[config.mk]
export PLATFORM = asap7
export DESIGN_NAME = song_sequencer
export DESIGN_NICKNAME = d
export VERILOG_FILES = /design/src/rtl/song_sequencer_pkg.sv /design/src/rtl/song_sequencer_step_timer.sv /design/src/rtl/song_sequencer.sv
export SDC_FILE = /design/constraint.sdc
export NUM_CORES = 1
export LEC_CHECK = 0
export BUFFER_PORTS_ARGS = -buffer_cell BUFx4_ASAP7_75t_R
export CORE_MARGIN = 2
export CORE_UTILIZATION = 29
export CORNER = BC
export DETAILED_ROUTE_END_ITERATION = 8
export PLACE_DENSITY = 0.58
export SLEW_MARGIN = 20
export SYNTH_ARGS = -nofsm -noshare
export SYNTH_HDL_FRONTEND = slang
export SYNTH_HIERARCHICAL = 1
export SYNTH_MINIMUM_KEEP_SIZE = 0
export SYNTH_SLANG_ARGS = --single-unit
[constraint.sdc]
# times in ps, capacitances in fF
create_clock -name clock -period 210 [get_ports clock]
set_input_delay 21 -clock clock [delete_from_list [all_inputs] [get_ports clock]]
set_output_delay 21 -clock clock [all_outputs]
set_load 5 [all_outputs]
[src/rtl/song_sequencer_pkg.sv]
// Shared encodings for the song sequencer: FSM state codes and the note-code
// table used by both the pattern ROM contents and the tone generator voices.
package song_sequencer_pkg;

    typedef enum logic [1:0] {
        ST_IDLE      = 2'd0,
        ST_WAIT_TICK = 2'd1,
        ST_FETCH     = 2'd2,
        ST_ISSUE     = 2'd3
    } seq_state_t;

    // Code 0 silences a voice; the rest index the tone generator's pitch table.
    localparam logic [3:0] NOTE_REST = 4'd0;
    localparam logic [3:0] NOTE_C    = 4'd1;
    localparam logic [3:0] NOTE_D    = 4'd2;
    localparam logic [3:0] NOTE_E    = 4'd3;
    localparam logic [3:0] NOTE_F    = 4'd4;
    localparam logic [3:0] NOTE_G    = 4'd5;
    localparam logic [3:0] NOTE_A    = 4'd6;
    localparam logic [3:0] NOTE_B    = 4'd7;
    localparam logic [3:0] NOTE_C2   = 4'd8;

    // Width helper that never yields a zero-width vector.
    function automatic int safe_clog2(input int n);
        return (n > 1) ? $clog2(n) : 1;
    endfunction

endpackage

[src/rtl/song_sequencer_step_timer.sv]
// Tempo counter: counts sample ticks modulo STEP_SAMPLES and flags the last
// sample of each step.
module step_timer
    import song_sequencer_pkg::*;
#(
    parameter int STEP_SAMPLES = 2048
) (
    input  logic clock,
    input  logic reset,
    input  logic sample_ena,
    input  logic enable,
    input  logic clear,
    output logic step_tick
);

    localparam int CNT_W = safe_clog2(STEP_SAMPLES);
    localparam logic [CNT_W-1:0] CNT_MAX = CNT_W'(STEP_SAMPLES - 1);

    logic [CNT_W-1:0] count_reg;

    always_ff @(posedge clock or posedge reset) begin
        if (reset) begin
            count_reg <= '0;
        end else if (clear) begin
            count_reg <= '0;
        end else if (enable && sample_ena) begin
            count_reg <= (count_reg == CNT_MAX) ? '0 : count_reg + 1'b1;
        end
    end

    assign step_tick = sample_ena && (count_reg == CNT_MAX);

endmodule

[src/rtl/song_sequencer.sv]
// Pattern-driven note scheduler: fetches one ROM row per tempo step and
// issues it as per-voice note writes over a valid/ready handshake.
module song_sequencer
    import song_sequencer_pkg::*;
#(
    parameter int STEP_SAMPLES = 2048,
    parameter int STEPS        = 16,
    parameter int VOICES       = 4,
    parameter int NOTE_W       = 4
) (
    input  logic                                  clock,
    input  logic                                  reset,
    input  logic                                  sample_ena,
    input  logic                                  run,
    output logic [safe_clog2(STEPS)-1:0]          pat_addr,
    input  logic [VOICES*NOTE_W-1:0]              pat_data,
    output logic                                  note_valid,
    output logic [safe_clog2(VOICES)-1:0]         note_voice,
    output logic [NOTE_W-1:0]                     note_code,
    input  logic                                  note_ready,
    output logic                                  step_strobe,
    output logic [safe_clog2(STEPS)-1:0]          step_idx,
    output logic                                  busy,
    output logic                                  overrun
);

    localparam int STEP_W = safe_clog2(STEPS);
    localparam int VOICE_W = safe_clog2(VOICES);
    localparam logic [VOICE_W-1:0] LAST_VOICE = VOICE_W'(VOICES - 1);

    seq_state_t                state_reg;
    logic [STEP_W-1:0]         step_reg;
    logic [VOICE_W-1:0]        voice_reg;
    logic [VOICES*NOTE_W-1:0]  row_reg;
    logic                      valid_reg;
    logic                      strobe_reg;
    logic                      overrun_reg;
    logic                      step_tick;
    logic                      timer_clear;
    logic                      timer_enable;
    logic [NOTE_W-1:0]         row_slices [VOICES];

    assign timer_enable = (state_reg != ST_IDLE);
    assign timer_clear  = (state_reg == ST_WAIT_TICK) && !run;

    step_timer #(
        .STEP_SAMPLES(STEP_SAMPLES)
    ) u_step_timer (
        .clock     (clock),
        .reset     (reset),
        .sample_ena(sample_ena),
        .enable    (timer_enable),
        .clear     (timer_clear),
        .step_tick (step_tick)
    );

    generate
        for (genvar gi = 0; gi < VOICES; gi++) begin : g_slice
            assign row_slices[gi] = row_reg[gi*NOTE_W +: NOTE_W];
        end
    endgenerate

    always_ff @(posedge clock or posedge reset) begin
        if (reset) begin
            state_reg   <= ST_IDLE;
            step_reg    <= '0;
            voice_reg   <= '0;
            row_reg     <= '0;
            valid_reg   <= 1'b0;
            strobe_reg  <= 1'b0;
            overrun_reg <= 1'b0;
        end else begin
            case (state_reg)
                ST_IDLE: begin
                    if (run) begin
                        state_reg  <= ST_FETCH;
                        strobe_reg <= 1'b1;
                    end
                end
                ST_WAIT_TICK: begin
                    if (!run) begin
                        state_reg   <= ST_IDLE;
                        step_reg    <= '0;
                        overrun_reg <= 1'b0;
                    end else if (step_tick) begin
                        state_reg  <= ST_FETCH;
                        strobe_reg <= 1'b1;
                    end
                end
                ST_FETCH: begin
                    row_reg    <= pat_data;
                    voice_reg  <= '0;
                    strobe_reg <= 1'b0;
                    valid_reg  <= 1'b1;
                    state_reg  <= ST_ISSUE;
                    if (step_tick) begin
                        overrun_reg <= 1'b1;
                    end
                end
                ST_ISSUE: begin
                    // A tick here is dropped; the next row waits for the following one.
                    if (step_tick) begin
                        overrun_reg <= 1'b1;
                    end
                    if (valid_reg && note_ready) begin
                        if (voice_reg == LAST_VOICE) begin
                            valid_reg <= 1'b0;
                            step_reg  <= step_reg + 1'b1;
                            state_reg <= ST_WAIT_TICK;
                        end else begin
                            voice_reg <= voice_reg + 1'b1;
                        end
                    end
                end
                default: state_reg <= ST_IDLE;
            endcase
        end
    end

    assign pat_addr    = step_reg;
    assign step_idx    = step_reg;
    assign note_valid  = valid_reg;
    assign note_voice  = voice_reg;
    assign note_code   = row_slices[voice_reg];
    assign step_strobe = strobe_reg;
    assign overrun     = overrun_reg;
    assign busy        = (state_reg == ST_FETCH) || (state_reg == ST_ISSUE);

endmodule

---- Yosys cells after proc, flatten, opt, wreduce, memory -nomap -nowiden ----
Cells that the tools add are included.
operators by class
  $add $sub $neg .......................... 3
  $lt $le $gt $ge ......................... 1
  equal/unequal tests ..................... 14
  muxes and demuxes ....................... 28
  bitwise operators ....................... 1
  reductions and logical operators ........ 20
operators with widths
  cell                                           number
  2-to-1 mux 11 bit                              3
  2-to-1 mux 4 bit                               5
  2-to-1 mux 2 bit                               7
  inequality test 2 bit, second input constant   7
  AND reduction 4 bit                            3
  adder 11 x 1 -> 11 bit, second input constant  1
  equality test 11 bit, second input constant    1
  nonzero test 2 bit                             5
  AND reduction 3 bit                            3
  binary-select mux 4 bit (select 2 bit)         1
  case mux 2 bit (4 select lines)                1
  case mux 4 bit (2 select lines)                1
  equality test 2 bit, second input constant     3
  2-to-1 mux 1 bit                               6
  adder 4 x 1 -> 4 bit, second input constant    1
  logical AND 1 bit                              4
  case mux 1 bit (2 select lines)                2
  case mux 2 bit (2 select lines)                1
  >= comparator 3 bit, second input constant     1
  inequality test 3 bit, second input constant   1
  NOT 2 -> 3 bit                                 1
  case mux 1 bit (3 select lines)                1
  nonzero test 3 bit                             1
  adder 2 x 1 -> 2 bit, second input constant    1
  other kinds (6)                                6
storage, ports and cells
  register bits ........................... 38
  input bits .............................. 21
  output and inout bits ................... 18
  logic and storage cells ................. 75

---- Logic depth before layout (Yosys ltp) ----
Gate-level depths: netlist (run 1).
  depth after elaboration ................. 5
  mapped depth ............................ 6
  mapped depth without buffers ............ 6

---- Hierarchy ----
The synthesis (run 1) kept the hierarchy.
modules (own cells, without submodules)
  module          times used  cells an instance  area each (µm²)
  song_sequencer  1           155                21.957
  step_timer      1           51                 8.252

---- Worst setup path before layout (run 1) ----
No wires, ideal clock.
  path type ............................... reg-to-reg
  start ................................... reg state_reg[0]
  end ..................................... reg u_step_timer.count_reg[8]
  setup time .............................. 14.6 ps
  data arrival time ....................... 173.7 ps
  data required time ...................... 195.4 ps
  setup slack ............................. 21.7 ps
  stages on the path, launching flop included .. 7
  period minus slack after synthesis ...... 188.3 ps
  cell sequence ........................... DFFASRHQNx1 > BUFx4f > NAND2x1 > NAND2x1 > OR5x1 > XOR2x2 > AND2x4
between the ends
  word-level cells in the longest chain between the ends .. 3
  elaborated cells on any way between the ends .. 6
ends and longest elaborated chain
  item                                 line                             source
  start, declared                      song_sequencer.sv:31             seq_state_t state_reg;
  start signal, assigned               song_sequencer.sv:65             state_reg <= ST_IDLE;
  start signal, assigned               song_sequencer.sv:76             state_reg <= ST_FETCH;
  start signal, assigned               song_sequencer.sv:82             state_reg <= ST_IDLE;
  nonzero test 2 bit                   song_sequencer.sv:43             assign timer_enable = (state_reg != ST_IDLE);
  named net timer_enable               song_sequencer.sv:40             logic timer_enable;
  logical AND 1 bit                    song_sequencer_step_timer.sv:26  end else if (enable && sample_ena) begin
  nonzero test 2 bit (no source line)  --
  end signal, assigned                 song_sequencer_step_timer.sv:27  count_reg <= (count_reg == CNT_MAX) ? '0 : count_reg + 1'b1;
  end, declared                        song_sequencer_step_timer.sv:19  logic [CNT_W-1:0] count_reg;
The timed path passes the listed nets, and every way through them passes these cells.
A chain may end at the register's enable or synchronous reset.

---- Worst setup path in the final report (run 1) ----
  start ................................... reg voice_reg[1], in the netlist note_voice[1]
  end ..................................... out note_code[0]
between the ends
  word-level cells in the longest chain between the ends .. 4
ends and longest elaborated chain
  item                                                 line                   source
  start, declared                                      song_sequencer.sv:33   logic [VOICE_W-1:0] voice_reg;
  start signal, assigned                               song_sequencer.sv:111  voice_reg <= voice_reg + 1'b1;
  NOT 2 -> 3 bit (not written as such)                 song_sequencer.sv:124  assign note_code = row_slices[voice_reg];
  binary-select mux 4 bit (select 2 bit)               song_sequencer.sv:124
  2-to-1 mux 4 bit (not written as such) (2 in a row)  song_sequencer.sv:124
  end, declared                                        song_sequencer.sv:19   output logic [NOTE_W-1:0] note_code,
Every way passes these cells. The select of a mux whose other input is x is not followed.

==> summary.md, run 1 <==
| Metric | Value |
|---|---|
| Outcome | `complete, no violations` |
| Die Y | `14.2 µm` |
| Setup-failing EPs final | `0` |
| NetSw | `0.603 mW` |
| Die area | `202 µm²` |
| Layout Nets | `322` |
| HP Class | `in2reg` |
| CP startpoint kind | `flip-flop` |
| Routed vias/inst | `5.65` |
| Max VDD drop | `0.00682 V` |
| Clock-pin slew on the worst setup and hold paths | `25 ps` |
| Synth Flop Type | `DFFASRHQNx1` |
| Wire per inst | `1.58 µm` |
| Vias in the first global route | `1963` |
| Hold Crit Start | `pat_data[8]` |
| Initial Util | `0.298` |
| Via count | `2124` |
| CP Max Fanout | `17` |
| Syn_area_per_cell | `0.147 µm²` |
| Gp weighted congestion | `0.539` |
| Row cnt | `37` |
| Max FFs per register | `16` |
| CP endpoint kind | `primary output` |
| Sw frac | `0.394` |
| Int Power | `0.928 mW` |
| Final period utilization | `0.964` |
| Grt ovf | `0` |
| Cell Pwr Density | `38600 nW/µm²` |
| # DRC | `0` |
| Number of DRC markers in iteration 0 | `92` |
| Fill cell count | `531` |
| Unique cell type count in the Yosys netlist | `32` |
| Worst Tran Pin Value | `70.4 ps` |
| Ys async rst share | `1.00` |
| CTS tree | `done` |
| First-pass GRT wire length | `947 µm` |
| Top delay family on crit path | `buffers and inverters` |
| Setup bufs post-CTS | `0` |
| Port bufs | `38` |
| Crit path arrival time | `181 ps` |
| Hold Violations, Final | `0` |
| Clk Latency, worst-skew pair | `39 ps` |
| Yosys reg bits | `38` |
| Largest net degree at the start of global routing | `30` |
| Antenna-violating nets left | `0` |
| Root Buffer | `BUFx2` |
| P_leak | `19.4 nW` |
| CP startpoint | `note_voice[1]` |
| Seq pwr share | `0.321` |
| Worst setup margin | `7.61 ps` |
| Final wirelength | `593 µm` |
| All-Layer GR Usage | `0.0370` |
| Max Cap Viol | `0` |
| Clock Tree Buf Depth | `2` |
| Area growth from synthesis to layout | `31.4%` |
| Slew margin rel. | `0.780` |
| Die Wd | `14.2 µm` |
| Combinational share of power | `0.561` |
| Fin crit period | `202 ps` |
| Setup TNS | `0 ps` |
| Number of iterations in the first detailed-routing pass | `2` |
| Max Slew Vio Count | `0` |
| CP Class | `reg2out` |
| Worst-path cell chain | `BUFx4f -> NAND2x1 -> OA211x2 -> AO21x1 -> BUFx4` |
| Placed Area | `37.5 µm²` |
| Placed insts | `350` |
| Share of cells above drive strength 1 | `0.411` |
| Syn Inst Count | `206` |
| Max stage delay on crit path | `44 ps` |
| Unrepaired setup endpoints after global routing | `no` |
| Flop-to-flop setup slack | `20 ps` |
| H-tree lvl count | `2` |
| Boundary pin count | `39` |
| CP max stage cell | `DFFASRHQNx1` |
| Fmax | `4.94 GHz` |
| Synthesized area | `30.2 µm²` |
| Setup WS pre-CTS | `23.5 ps` |
| Sinks on Clock Net | `38` |
| HPWL Detailed | `457 µm` |
| Design Area, Final | `39.7 µm²` |
| Total CTS buffers | `5` |
| Worst Skew | `2.54 ps` |
| Worst path bufs/invs | `2` |
| Sequential element share of the synthesized area | `0.477` |
| Clock network power share | `0.118` |
| Synth warn | `33` |
| Antenna diodes | `0` |
| Reg-to-Reg Start | `state_reg[0]` |
| CP required | `189 ps` |
| Core box area | `101 µm²` |
| Post-route insts no fill | `376` |
## path summary, 6_finish.rpt
| path | end | depth (start not counted) |
|---|---|---|
| setup / recovery | note_code[0] | 5 |
| setup reg to reg | u_step_timer/count_reg[8] | 5 |
| hold / removal | row_reg[8] | 3 |
| hold reg to reg | pat_addr[0] | 1 |
| min in group asynchronous | u_step_timer/count_reg[2] | 3 |
| max in group asynchronous | row_reg[3] | 4 |
## Yosys cell counts (2+ instances only)
cell type / count / area (µm²)
XOR2x2: 6 / 0.962
NOR2x1: 5 / 0.437
OA21x2: 20 / 2.04
AO21x1: 16 / 1.40
DFFASRHQNx1: 38 / 14.4
AOI21x1: 2 / 0.233
OA211x2: 4 / 0.467
OAI21x1: 8 / 0.933
INVx2: 2 / 0.117
OR2x2: 6 / 0.525
AO22x1: 2 / 0.262
INVx1: 21 / 0.919
BUFx6f: 2 / 0.292
BUFx2: 8 / 0.583
AND2x2: 5 / 0.437
OA31x2: 2 / 0.437
AND3x1: 7 / 0.612
OR3x1: 7 / 0.612
TIEHIx1: 2 / 0.0875
OR5x1: 2 / 0.233
BUFx3: 3 / 0.262
OR4x1: 8 / 0.816
NAND2x1: 21 / 1.84
## metrics by stage
step | hold slack (ps) | utilization | total power, mW
floorplan | 20.6 | - | 1.18
global placement | 42.9 | 0.370 | 1.35
detailed placement | 42.9 | 0.370 | 1.36
CTS | 0.0192 | 0.390 | 1.54
global route | 6.00 | 0.391 | 1.59
finish | 9.83 | 0.391 | 1.53
## area by class of cell
| cell class | instances | area, µm² | area share |
|---|---|---|---|
| multi-input combinational | 129 | 13.4 | 0.338 |
| sequential | 38 | 14.4 | 0.363 |
| inverter | 23 | 1.04 | 0.0261 |
| timing repair buffer | 66 | 6.15 | 0.155 |
| clock buffer | 8 | 0.846 | 0.0213 |
| tap | 74 | 2.16 | 0.0544 |
| tie | 38 | 1.66 | 0.0419 |
## metal layers
layer	up-vias	share of wire	routed length, µm	global-route usage
M7	-	0	0	0
M6	0	0	0	0
M5	0	0.051	30	0.0173
M4	28	0.054	32	0.0121
M3	76	0.49	292	0.0704
M2	1185	0.40	237	0.0814
M1	835	-	-	-
## tightest hold or removal path, cell delays in order
cell    delay, ps
BUFx2          10
BUFx4          17
OA21x2         16
## repair_timing
action                                  in CTS  in global routing
hold buffers                                17                  1
gates resized for setup                      0                  1
endpoints found under the setup margin       0                  4
hold endpoints to repair                    27                  1
## power groups by stage
stage	combinational [mW]	sequential (mW)	clock, mW
final	0.860	0.492	0.180
after CTS	0.869	0.492	0.183
after floorplan	0.696	0.489	0
after global routing	0.897	0.500	0.191
after detailed placement	0.859	0.501	0
after global placement	0.855	0.500	0
## cell families after synthesis
group / after synthesis / synth area share
AOI/OAI and AO/OA: 57 / 0.208
xor gates and xnor gates: 7 / 0.0376
buffers and inverters: 37 / 0.0758
DFF: 38 / 0.477
other: 2 / 0.00290
and+or+nand+nor: 65 / 0.199
## cell usage in the layout, fill, tap and decap left out, drive strengths merged
| master | instances |
|---|---|
| OR4 | 8 |
| DFFASRHQN | 38 |
| AND3 | 7 |
| OR5 | 2 |
| AO22 | 2 |
| AO21 | 17 |
| AO31 | 1 |
| XOR2 | 6 |
| BUF | 74 |
| OA31 | 2 |
| NAND2 | 22 |
| AND2 | 6 |
| AOI21 | 2 |
| AND4 | 1 |
| NOR2 | 5 |
| XNOR2 | 1 |
| TIEHI | 38 |
| OR2 | 6 |
| OR3 | 8 |
| INV | 23 |
| AOI211 | 1 |
| OAI21 | 8 |
| OA211 | 4 |
| OA21 | 20 |
(Power assumes the default switching activity.)
==> inputs of run 2 (changes only) <==
CORE_MARGIN = unset   (was 2)
PLACE_DENSITY = 0.59   (was 0.58)
SYNTH_HIERARCHICAL = unset   (was 1)
SYNTH_MINIMUM_KEEP_SIZE = unset   (was 0)
clock period = 230 ps   (was 210 ps; I/O delays follow)
==> run 2 against run 1 <==
Compared with the run above: critical path depth decreased by 1; global-route usage increased by 1.0 points; synthesized cell count decreased by 6.8%; flip-flop and latch count unchanged; non-clock buffer count decreased by 5; critical endpoint is now note_code[2]; largest cell class unchanged.
==> summary.md, run 2 <==
| Metric | Value |
|---|---|
| Core box area | `95.5 µm² (was 101 µm²)` |
| # DRC | `0 (unchanged)` |
| Yosys reg bits | `38 (unchanged)` |
| Routed vias/inst | `5.47 (was 5.65)` |
| Vias in the first global route | `1861 (was 1963)` |
| CP startpoint kind | `flip-flop (unchanged)` |
| Design Area, Final | `37.7 µm² (was 39.7 µm²)` |
| NetSw | `0.489 mW (was 0.603 mW)` |
| H-tree lvl count | `2 (unchanged)` |
| Combinational share of power | `0.520 (was 0.561)` |
| Max FFs per register | `16 (unchanged)` |
| Antenna diodes | `0 (unchanged)` |
| Largest net degree at the start of global routing | `39 (was 30)` |
| Sequential element share of the synthesized area | `0.507 (was 0.477)` |
| Sw frac | `0.380 (was 0.394)` |
| Via count | `1953 (was 2124)` |
| Synthesized area | `28.4 µm² (was 30.2 µm²)` |
| Final period utilization | `0.909` |
| Wire per inst | `1.44 µm (was 1.58 µm)` |
| Seq pwr share | `0.349 (was 0.321)` |
| Setup TNS | `0 ps (unchanged)` |
| Clock Tree Buf Depth | `2 (unchanged)` |
| Post_cts resized | `0 (unchanged)` |
| Fin crit period | `209 ps` |
| Clk Latency, worst-skew pair | `39 ps (about the same)` |
| Top cell type by total area after synthesis | `DFFASRHQNx1 (unchanged)` |
| CP startpoint | `note_voice[0] (was note_voice[1])` |
| CP required | `207 ps (was 189 ps)` |
| Flop-to-flop setup slack | `38 ps (was 20 ps)` |
| Syn Inst Count | `192 (was 206)` |
| Top-area cell type share of the netlist area | `0.507 (was 0.477)` |
| Int Power | `0.798 mW (was 0.928 mW)` |
| Root Buffer | `BUFx2 (unchanged)` |
| Clock network power share | `0.131 (was 0.118)` |
| Boundary pin count | `39 (unchanged)` |
| Outcome | `complete, no violations (unchanged)` |
| Max Slew Vio Count | `0 (unchanged)` |
| P_leak | `18.5 nW (was 19.4 nW)` |
| Slew margin rel. | `0.710 (was 0.780)` |
| Reg-to-Reg End | `u_step_timer.count_reg[8] (was u_step_timer/count_reg[8])` |
| Max VDD drop | `0.00738 V (was 0.00682 V)` |
| Top cells by count, synth | `38 x DFFASRHQNx1, 20 x INVx1, 19 x NAND2x1, 19 x OA21x2, 13 x AO21x1 (was 38 x DFFASRHQNx1, 21 x INVx1, 21 x NAND2x1)` |
| Grt ovf | `0 (unchanged)` |
| Clock-pin slew on the worst setup and hold paths | `25 ps (about the same)` |
| Max Cap Viol | `0 (unchanged)` |
| Placed Area | `35.6 µm² (was 37.5 µm²)` |
| Total CTS buffers | `5 (unchanged)` |
| First-pass GRT wire length | `852 µm (was 947 µm)` |
| CP endpoint | `note_code[2] (was note_code[0])` |
| Unrepaired setup endpoints after global routing | `no (unchanged)` |
| Share of cells above drive strength 1 | `0.404 (was 0.411)` |
| Unique cell type count in the Yosys netlist | `24 (was 32)` |
| CP endpoint kind | `primary output (unchanged)` |
| Port bufs | `38 (unchanged)` |
| Cell Pwr Density | `34100 nW/µm² (was 38600 nW/µm²)` |
| Crit path arrival time | `186 ps (was 181 ps)` |
| Commonest non-fill, non-tap cells in the layout | `38 x BUFx4, 38 x DFFASRHQNx1, 38 x TIEHIx1 (unchanged)` |
| Sinks on Clock Net | `38 (unchanged)` |
| Fmax | `4.79 GHz` |
| Hold Violations, Final | `0 (unchanged)` |
| Ys async rst share | `1.00 (unchanged)` |
| Reg-to-Reg Start | `u_step_timer.count_reg[0] (was state_reg[0])` |
| Setup-failing EPs final | `0 (unchanged)` |
| All-Layer GR Usage | `0.0471 (was 0.0370)` |
| CTS tree | `done (unchanged)` |
| Worst Skew | `3.64 ps (was 2.54 ps)` |
| HP Class | `in2reg (unchanged)` |
| Number of DRC markers in iteration 0 | `58 (was 92)` |
| CP Max Fanout | `7 (was 17)` |
| Die Wd | `11.9 µm (was 14.2 µm)` |
| Layout Nets | `306 (was 322)` |
| Synth Flop Type | `DFFASRHQNx1 (unchanged)` |
| Cells on worst reg2reg path | `4 (was 5)` |
| Number of iterations in the first detailed-routing pass | `3 (was 2)` |
| Synth warn | `1 (was 33)` |
| Syn_area_per_cell | `0.148 µm² (was 0.147 µm²)` |
| Ranking of synthesized cells by area | `DFFASRHQNx1 51%, OA21x2 6.8%, NAND2x1 5.8% (was DFFASRHQNx1 48%, OA21x2 6.8%, NAND2x1 6.1%)` |
| Row cnt | `36 (was 37)` |
| HPWL Detailed | `383 µm (was 457 µm)` |
| Area growth from synthesis to layout | `32.7% (was 31.4%)` |
| Final wirelength | `514 µm (was 593 µm)` |
| Antenna-violating nets left | `0 (unchanged)` |
| Most frequent cell after synthesis | `DFFASRHQNx1 (unchanged)` |
| Die Y | `11.9 µm (was 14.2 µm)` |
| Die area | `142 µm² (was 202 µm²)` |
| Gp weighted congestion | `0.538 (was 0.539)` |
| Initial Util | `0.298 (about the same)` |
| CP Class | `reg2out (unchanged)` |
| Worst Tran Pin Value | `92.8 ps (was 70.4 ps)` |
-- run 2: changes by cell type in the layout (fill, tap and decap cells not counted), sizes merged, moves of 2 or more --
| cell | change |
|---|---|
| BUF | -6 |
| OR5 | +4 |
| AO21 | -3 |
| INV | -3 |
| NAND2 | -3 |
| OR3 | -3 |
| AND3 | +2 |
| AO22 | -2 |
| NOR2 | -2 |
| OA211 | +2 |
| OA31 | -2 |
-- run 2: worst max-delay path: stages (launching register included) --
cell and delay, ps:
DFFASRHQNx1 52, INVx1 22, OA211x2 34, AO21x1 17, BUFx4 22
-- run 2: worst min path at each step --
| stage | cells past startpoint | start | end |
|---|---|---|---|
| 2_1_floorplan | 1 | pat_data[12] | row_reg[12] |
| 3_3_place_gp | 1 | step_strobe | step_strobe |
| 3_5_place_dp | 1 | step_strobe | step_strobe |
| 4_1_cts | 2 | pat_data[14] | row_reg[14] |
| 5_1_grt | 2 | pat_data[4] | row_reg[4] |
| 6_report | 2 | pat_data[4] | row_reg[4] |
-- run 2: per-stage QoR --
| step | setup WS [ps] | util | hold slack [ps] | std cells | total power [mW] |
|---|---|---|---|---|---|
| 6_report | 21.0 | 0.395 | 2.31 | 357 | 1.29 |
| 5_1_grt | 13.2 | 0.395 | 0.0566 | 357 | 1.33 |
| 4_1_cts | 3.56 | 0.382 | 0.0198 | 341 | 1.28 |
| 3_5_place_dp | 42.4 | 0.373 | 42.6 | 333 | 1.12 |
| 3_3_place_gp | 44.2 | 0.373 | 41.9 | 333 | 1.11 |
| 2_1_floorplan | 48.3 | - | 27.9 | 229 | 0.976 |
-- run 2: layout make-up --
class,count,area [µm²]
Inverter,20,0.875
Clock buffer,7,0.831
Sequential cell,38,14.4
Tap cell,72,2.10
Multi-Input combinational cell,121,12.1
Tie cell,38,1.66
Fill cell,484,57.8
Timing Repair Buffer,61,5.73
-- run 2: power by group through the flow --
stage                     clock (mW)  combinational [mW]  sequential (mW)
after global placement             0               0.652            0.461
final                          0.168               0.669            0.449
after global routing           0.178               0.700            0.457
after floorplan                    0               0.531            0.445
after CTS                      0.173               0.656            0.454
after detailed placement           0               0.654            0.462
-- run 2: per-layer routing --
layer  part of all wire  track usage  vias to the layer above  wire [µm]
M2                 0.40        0.110                     1042        208
M6                    0            0                        0          0
M4                0.076       0.0156                       30         39
M5                0.051       0.0186                        0         26
M7                    0            0                        -          0
M1                    -            -                      795          -
M3                 0.47       0.0881                       86        240
-- run 2: logic make-up after synthesis --
logic type	share of synthesized area
buf+inv	0.0651
compound gates	0.182
simple gates	0.211
other cells	0.00154
flops	0.507
xor+xnor	0.0338
-- run 2: what timing repair did --
item,in CTS,in global routing
setup buffers,0,2
endpoints found under the setup margin,0,4
hold buffers,1,14
hold endpoints to repair,1,14
==> inputs of run 3 (changes only) <==
PLACE_DENSITY = 0.51   (was 0.59)
==> run 3 against run 2 <==
Compared with the run above: sequential power increased by 0.9%; maximum frequency decreased by 3.8%; via count increased by 6.2%; worst setup slack worse by 8.2 ps; final cell count increased by 0.84%; combinational power is 0.7% higher; critical path depth unchanged; die area is the same; clock power is essentially flat.
==> summary.md, run 3 (synthesis results as in run 2) <==
| Metric | Value |
|---|---|
| Outcome | `complete, no violations (unchanged)` |
| Antenna-violating nets left | `0 (unchanged)` |
| M4 Wirelength | `38 µm (was 39 µm)` |
| Share of cells above drive strength 1 | `0.410 (was 0.404)` |
| Initial Util | `0.298 (unchanged)` |
| Wire per inst | `1.51 µm (was 1.44 µm)` |
| Routed vias/inst | `5.76 (was 5.47)` |
| CP Max Fanout | `7 (unchanged)` |
| Worst-path cell chain | `INVx1 -> OA211x2 -> AO21x1 -> BUFx4 (unchanged)` |
| Setup-failing EPs final | `0 (unchanged)` |
| First-pass GRT wire length | `890 µm (was 852 µm)` |
| Vias in the first global route | `1893 (was 1861)` |
| Worst path bufs/invs | `2 (unchanged)` |
| Hold Violations, Final | `0 (unchanged)` |
| Largest net degree at the start of global routing | `31 (was 39)` |
| Post_cts resized | `0 (unchanged)` |
| Max stage delay on crit path | `55 ps (was 52 ps)` |
| Max FFs per register | `16 (unchanged)` |
| Area growth from synthesis to layout | `33.3% (was 32.7%)` |
| Number of DRC markers in iteration 0 | `70 (was 58)` |
| Fin crit period | `217 ps (was 209 ps)` |
| Core box area | `95.5 µm² (unchanged)` |
| Max Slew Vio Count | `0 (unchanged)` |
| Final wirelength | `545 µm (was 514 µm)` |
| Layout Nets | `308 (was 306)` |
| Number of iterations in the first detailed-routing pass | `2 (was 3)` |
| CP Class | `reg2out (unchanged)` |
| Length of routed M3 wiring | `254 µm (was 240 µm)` |
| Via count | `2075 (was 1953)` |
| Antenna diodes | `0 (unchanged)` |
| CP required | `207 ps (about the same)` |
| Sinks on Clock Net | `38 (unchanged)` |
| CP startpoint | `note_voice[0] (unchanged)` |
| Gp weighted congestion | `0.524 (was 0.538)` |
| All-Layer GR Usage | `0.0492 (was 0.0471)` |
| Worst Tran Pin Value | `105 ps (was 92.8 ps)` |
| Grt ovf | `0 (unchanged)` |
| H-tree lvl count | `2 (unchanged)` |
| Slew margin rel. | `0.673 (was 0.710)` |
| Die Wd | `11.9 µm (unchanged)` |
| Root Buffer | `BUFx2 (unchanged)` |
| Max Cap Viol | `0 (unchanged)` |
| CP startpoint kind | `flip-flop (unchanged)` |
| Fmax | `4.61 GHz (was 4.79 GHz)` |
| Die Y | `11.9 µm (unchanged)` |
| Clock Tree Buf Depth | `2 (unchanged)` |
| P_leak | `18.6 nW (was 18.5 nW)` |
| Row cnt | `36 (unchanged)` |
| HP Class | `in2async (was in2reg)` |
| Port bufs | `38 (unchanged)` |
| Die area | `142 µm² (unchanged)` |
| Clk Latency, worst-skew pair | `38 ps (was 39 ps)` |
| Wl on M2 | `220 µm (was 208 µm)` |
| HPWL Detailed | `400 µm (was 383 µm)` |
| Clock-pin slew on the worst setup and hold paths | `26 ps (was 25 ps)` |
| Cell Pwr Density | `34100 nW/µm² (about the same)` |
| Final period utilization | `0.944 (was 0.909)` |
| Crit path arrival time | `194 ps (was 186 ps)` |
| # DRC | `0 (unchanged)` |
| Setup TNS | `0 ps (unchanged)` |
| Reg-to-Reg Start | `state_reg[1] (was u_step_timer.count_reg[0])` |
| Total CTS buffers | `5 (unchanged)` |
| Worst Skew | `3.62 ps (was 3.64 ps)` |
| CP endpoint kind | `primary output (unchanged)` |
| Unrepaired setup endpoints after global routing | `no (unchanged)` |
| Hold_ws | `9.74 ps (was 2.31 ps)` |
| Boundary pin count | `39 (unchanged)` |
| CP max stage cell | `DFFASRHQNx1 (unchanged)` |
| Max VDD drop | `0.00803 V (was 0.00738 V)` |
| Top delay family on crit path | `flip-flops (unchanged)` |
| Commonest non-fill, non-tap cells in the layout | `38 x BUFx4, 38 x DFFASRHQNx1, 38 x TIEHIx1 (unchanged)` |
| CTS tree | `done (unchanged)` |
run 3: cell count changes in the layout (fill, tap and decap cells not counted):
cell,change
BUFx3,+1
BUFx2,+2
BUFx8,+1
BUFx12,-1
run 3: repair_timing:
action | CTS | global route
setup endpoints to repair | 0 | 4
hold endpoints to repair | 3 | 13
setup buffers | 0 | 3
hold buffers | 3 | 13
run 3: final timing paths:
| path | to | slack, ps | cells past startpoint |
|---|---|---|---|
| setup / recovery | note_code[2] | 13 | 4 |
| hold / removal | row_reg[0] | 10 | 2 |
| setup reg to reg | u_step_timer.count_reg[8] | 35 | 4 |
| hold reg to reg | step_strobe | 43 | 1 |
| max in group asynchronous | u_step_timer.count_reg[8] | 160 | 3 |
| min in group clock | row_reg[4] | 13 | 3 |
run 3: area by class of cell:
type / count / area (µm²)
tie cells: 38 / 1.66
inverters: 20 / 0.875
repair buffers: 63 / 5.89
well taps: 72 / 2.10
clock buffers: 8 / 0.846
fillers: 505 / 57.6
multi-input cells: 121 / 12.1
flip-flops and latches: 38 / 14.4
run 3: per-layer routing:
layer,track usage,part of all wire,vias to the layer above
M4,0.0171,0.070,28
M3,0.0956,0.47,100
M1,-,-,800
M5,0.0153,0.059,0
M2,0.113,0.40,1147
M7,0,0,-
M6,0,0,0
run 3: metrics by stage:
step	cells	instance area, µm²	util	setup slack (ps)	total power [mW]
after floorplan	229	30.0	-	48.3	0.976
after CTS	344	36.7	0.384	1.52	1.28
final	360	37.9	0.397	12.9	1.29
after global placement	333	35.6	0.373	42.4	1.11
after global routing	360	37.9	0.397	6.47	1.34
after detailed placement	333	35.6	0.373	41.0	1.12
run 3: where the power goes:
part	internal, mW	total (mW)	switching, mW
clock network	0.0836	0.165	0.0815
logic	0.355	0.674	0.319
registers	0.358	0.453	0.0947
total	0.797	1.29	0.495
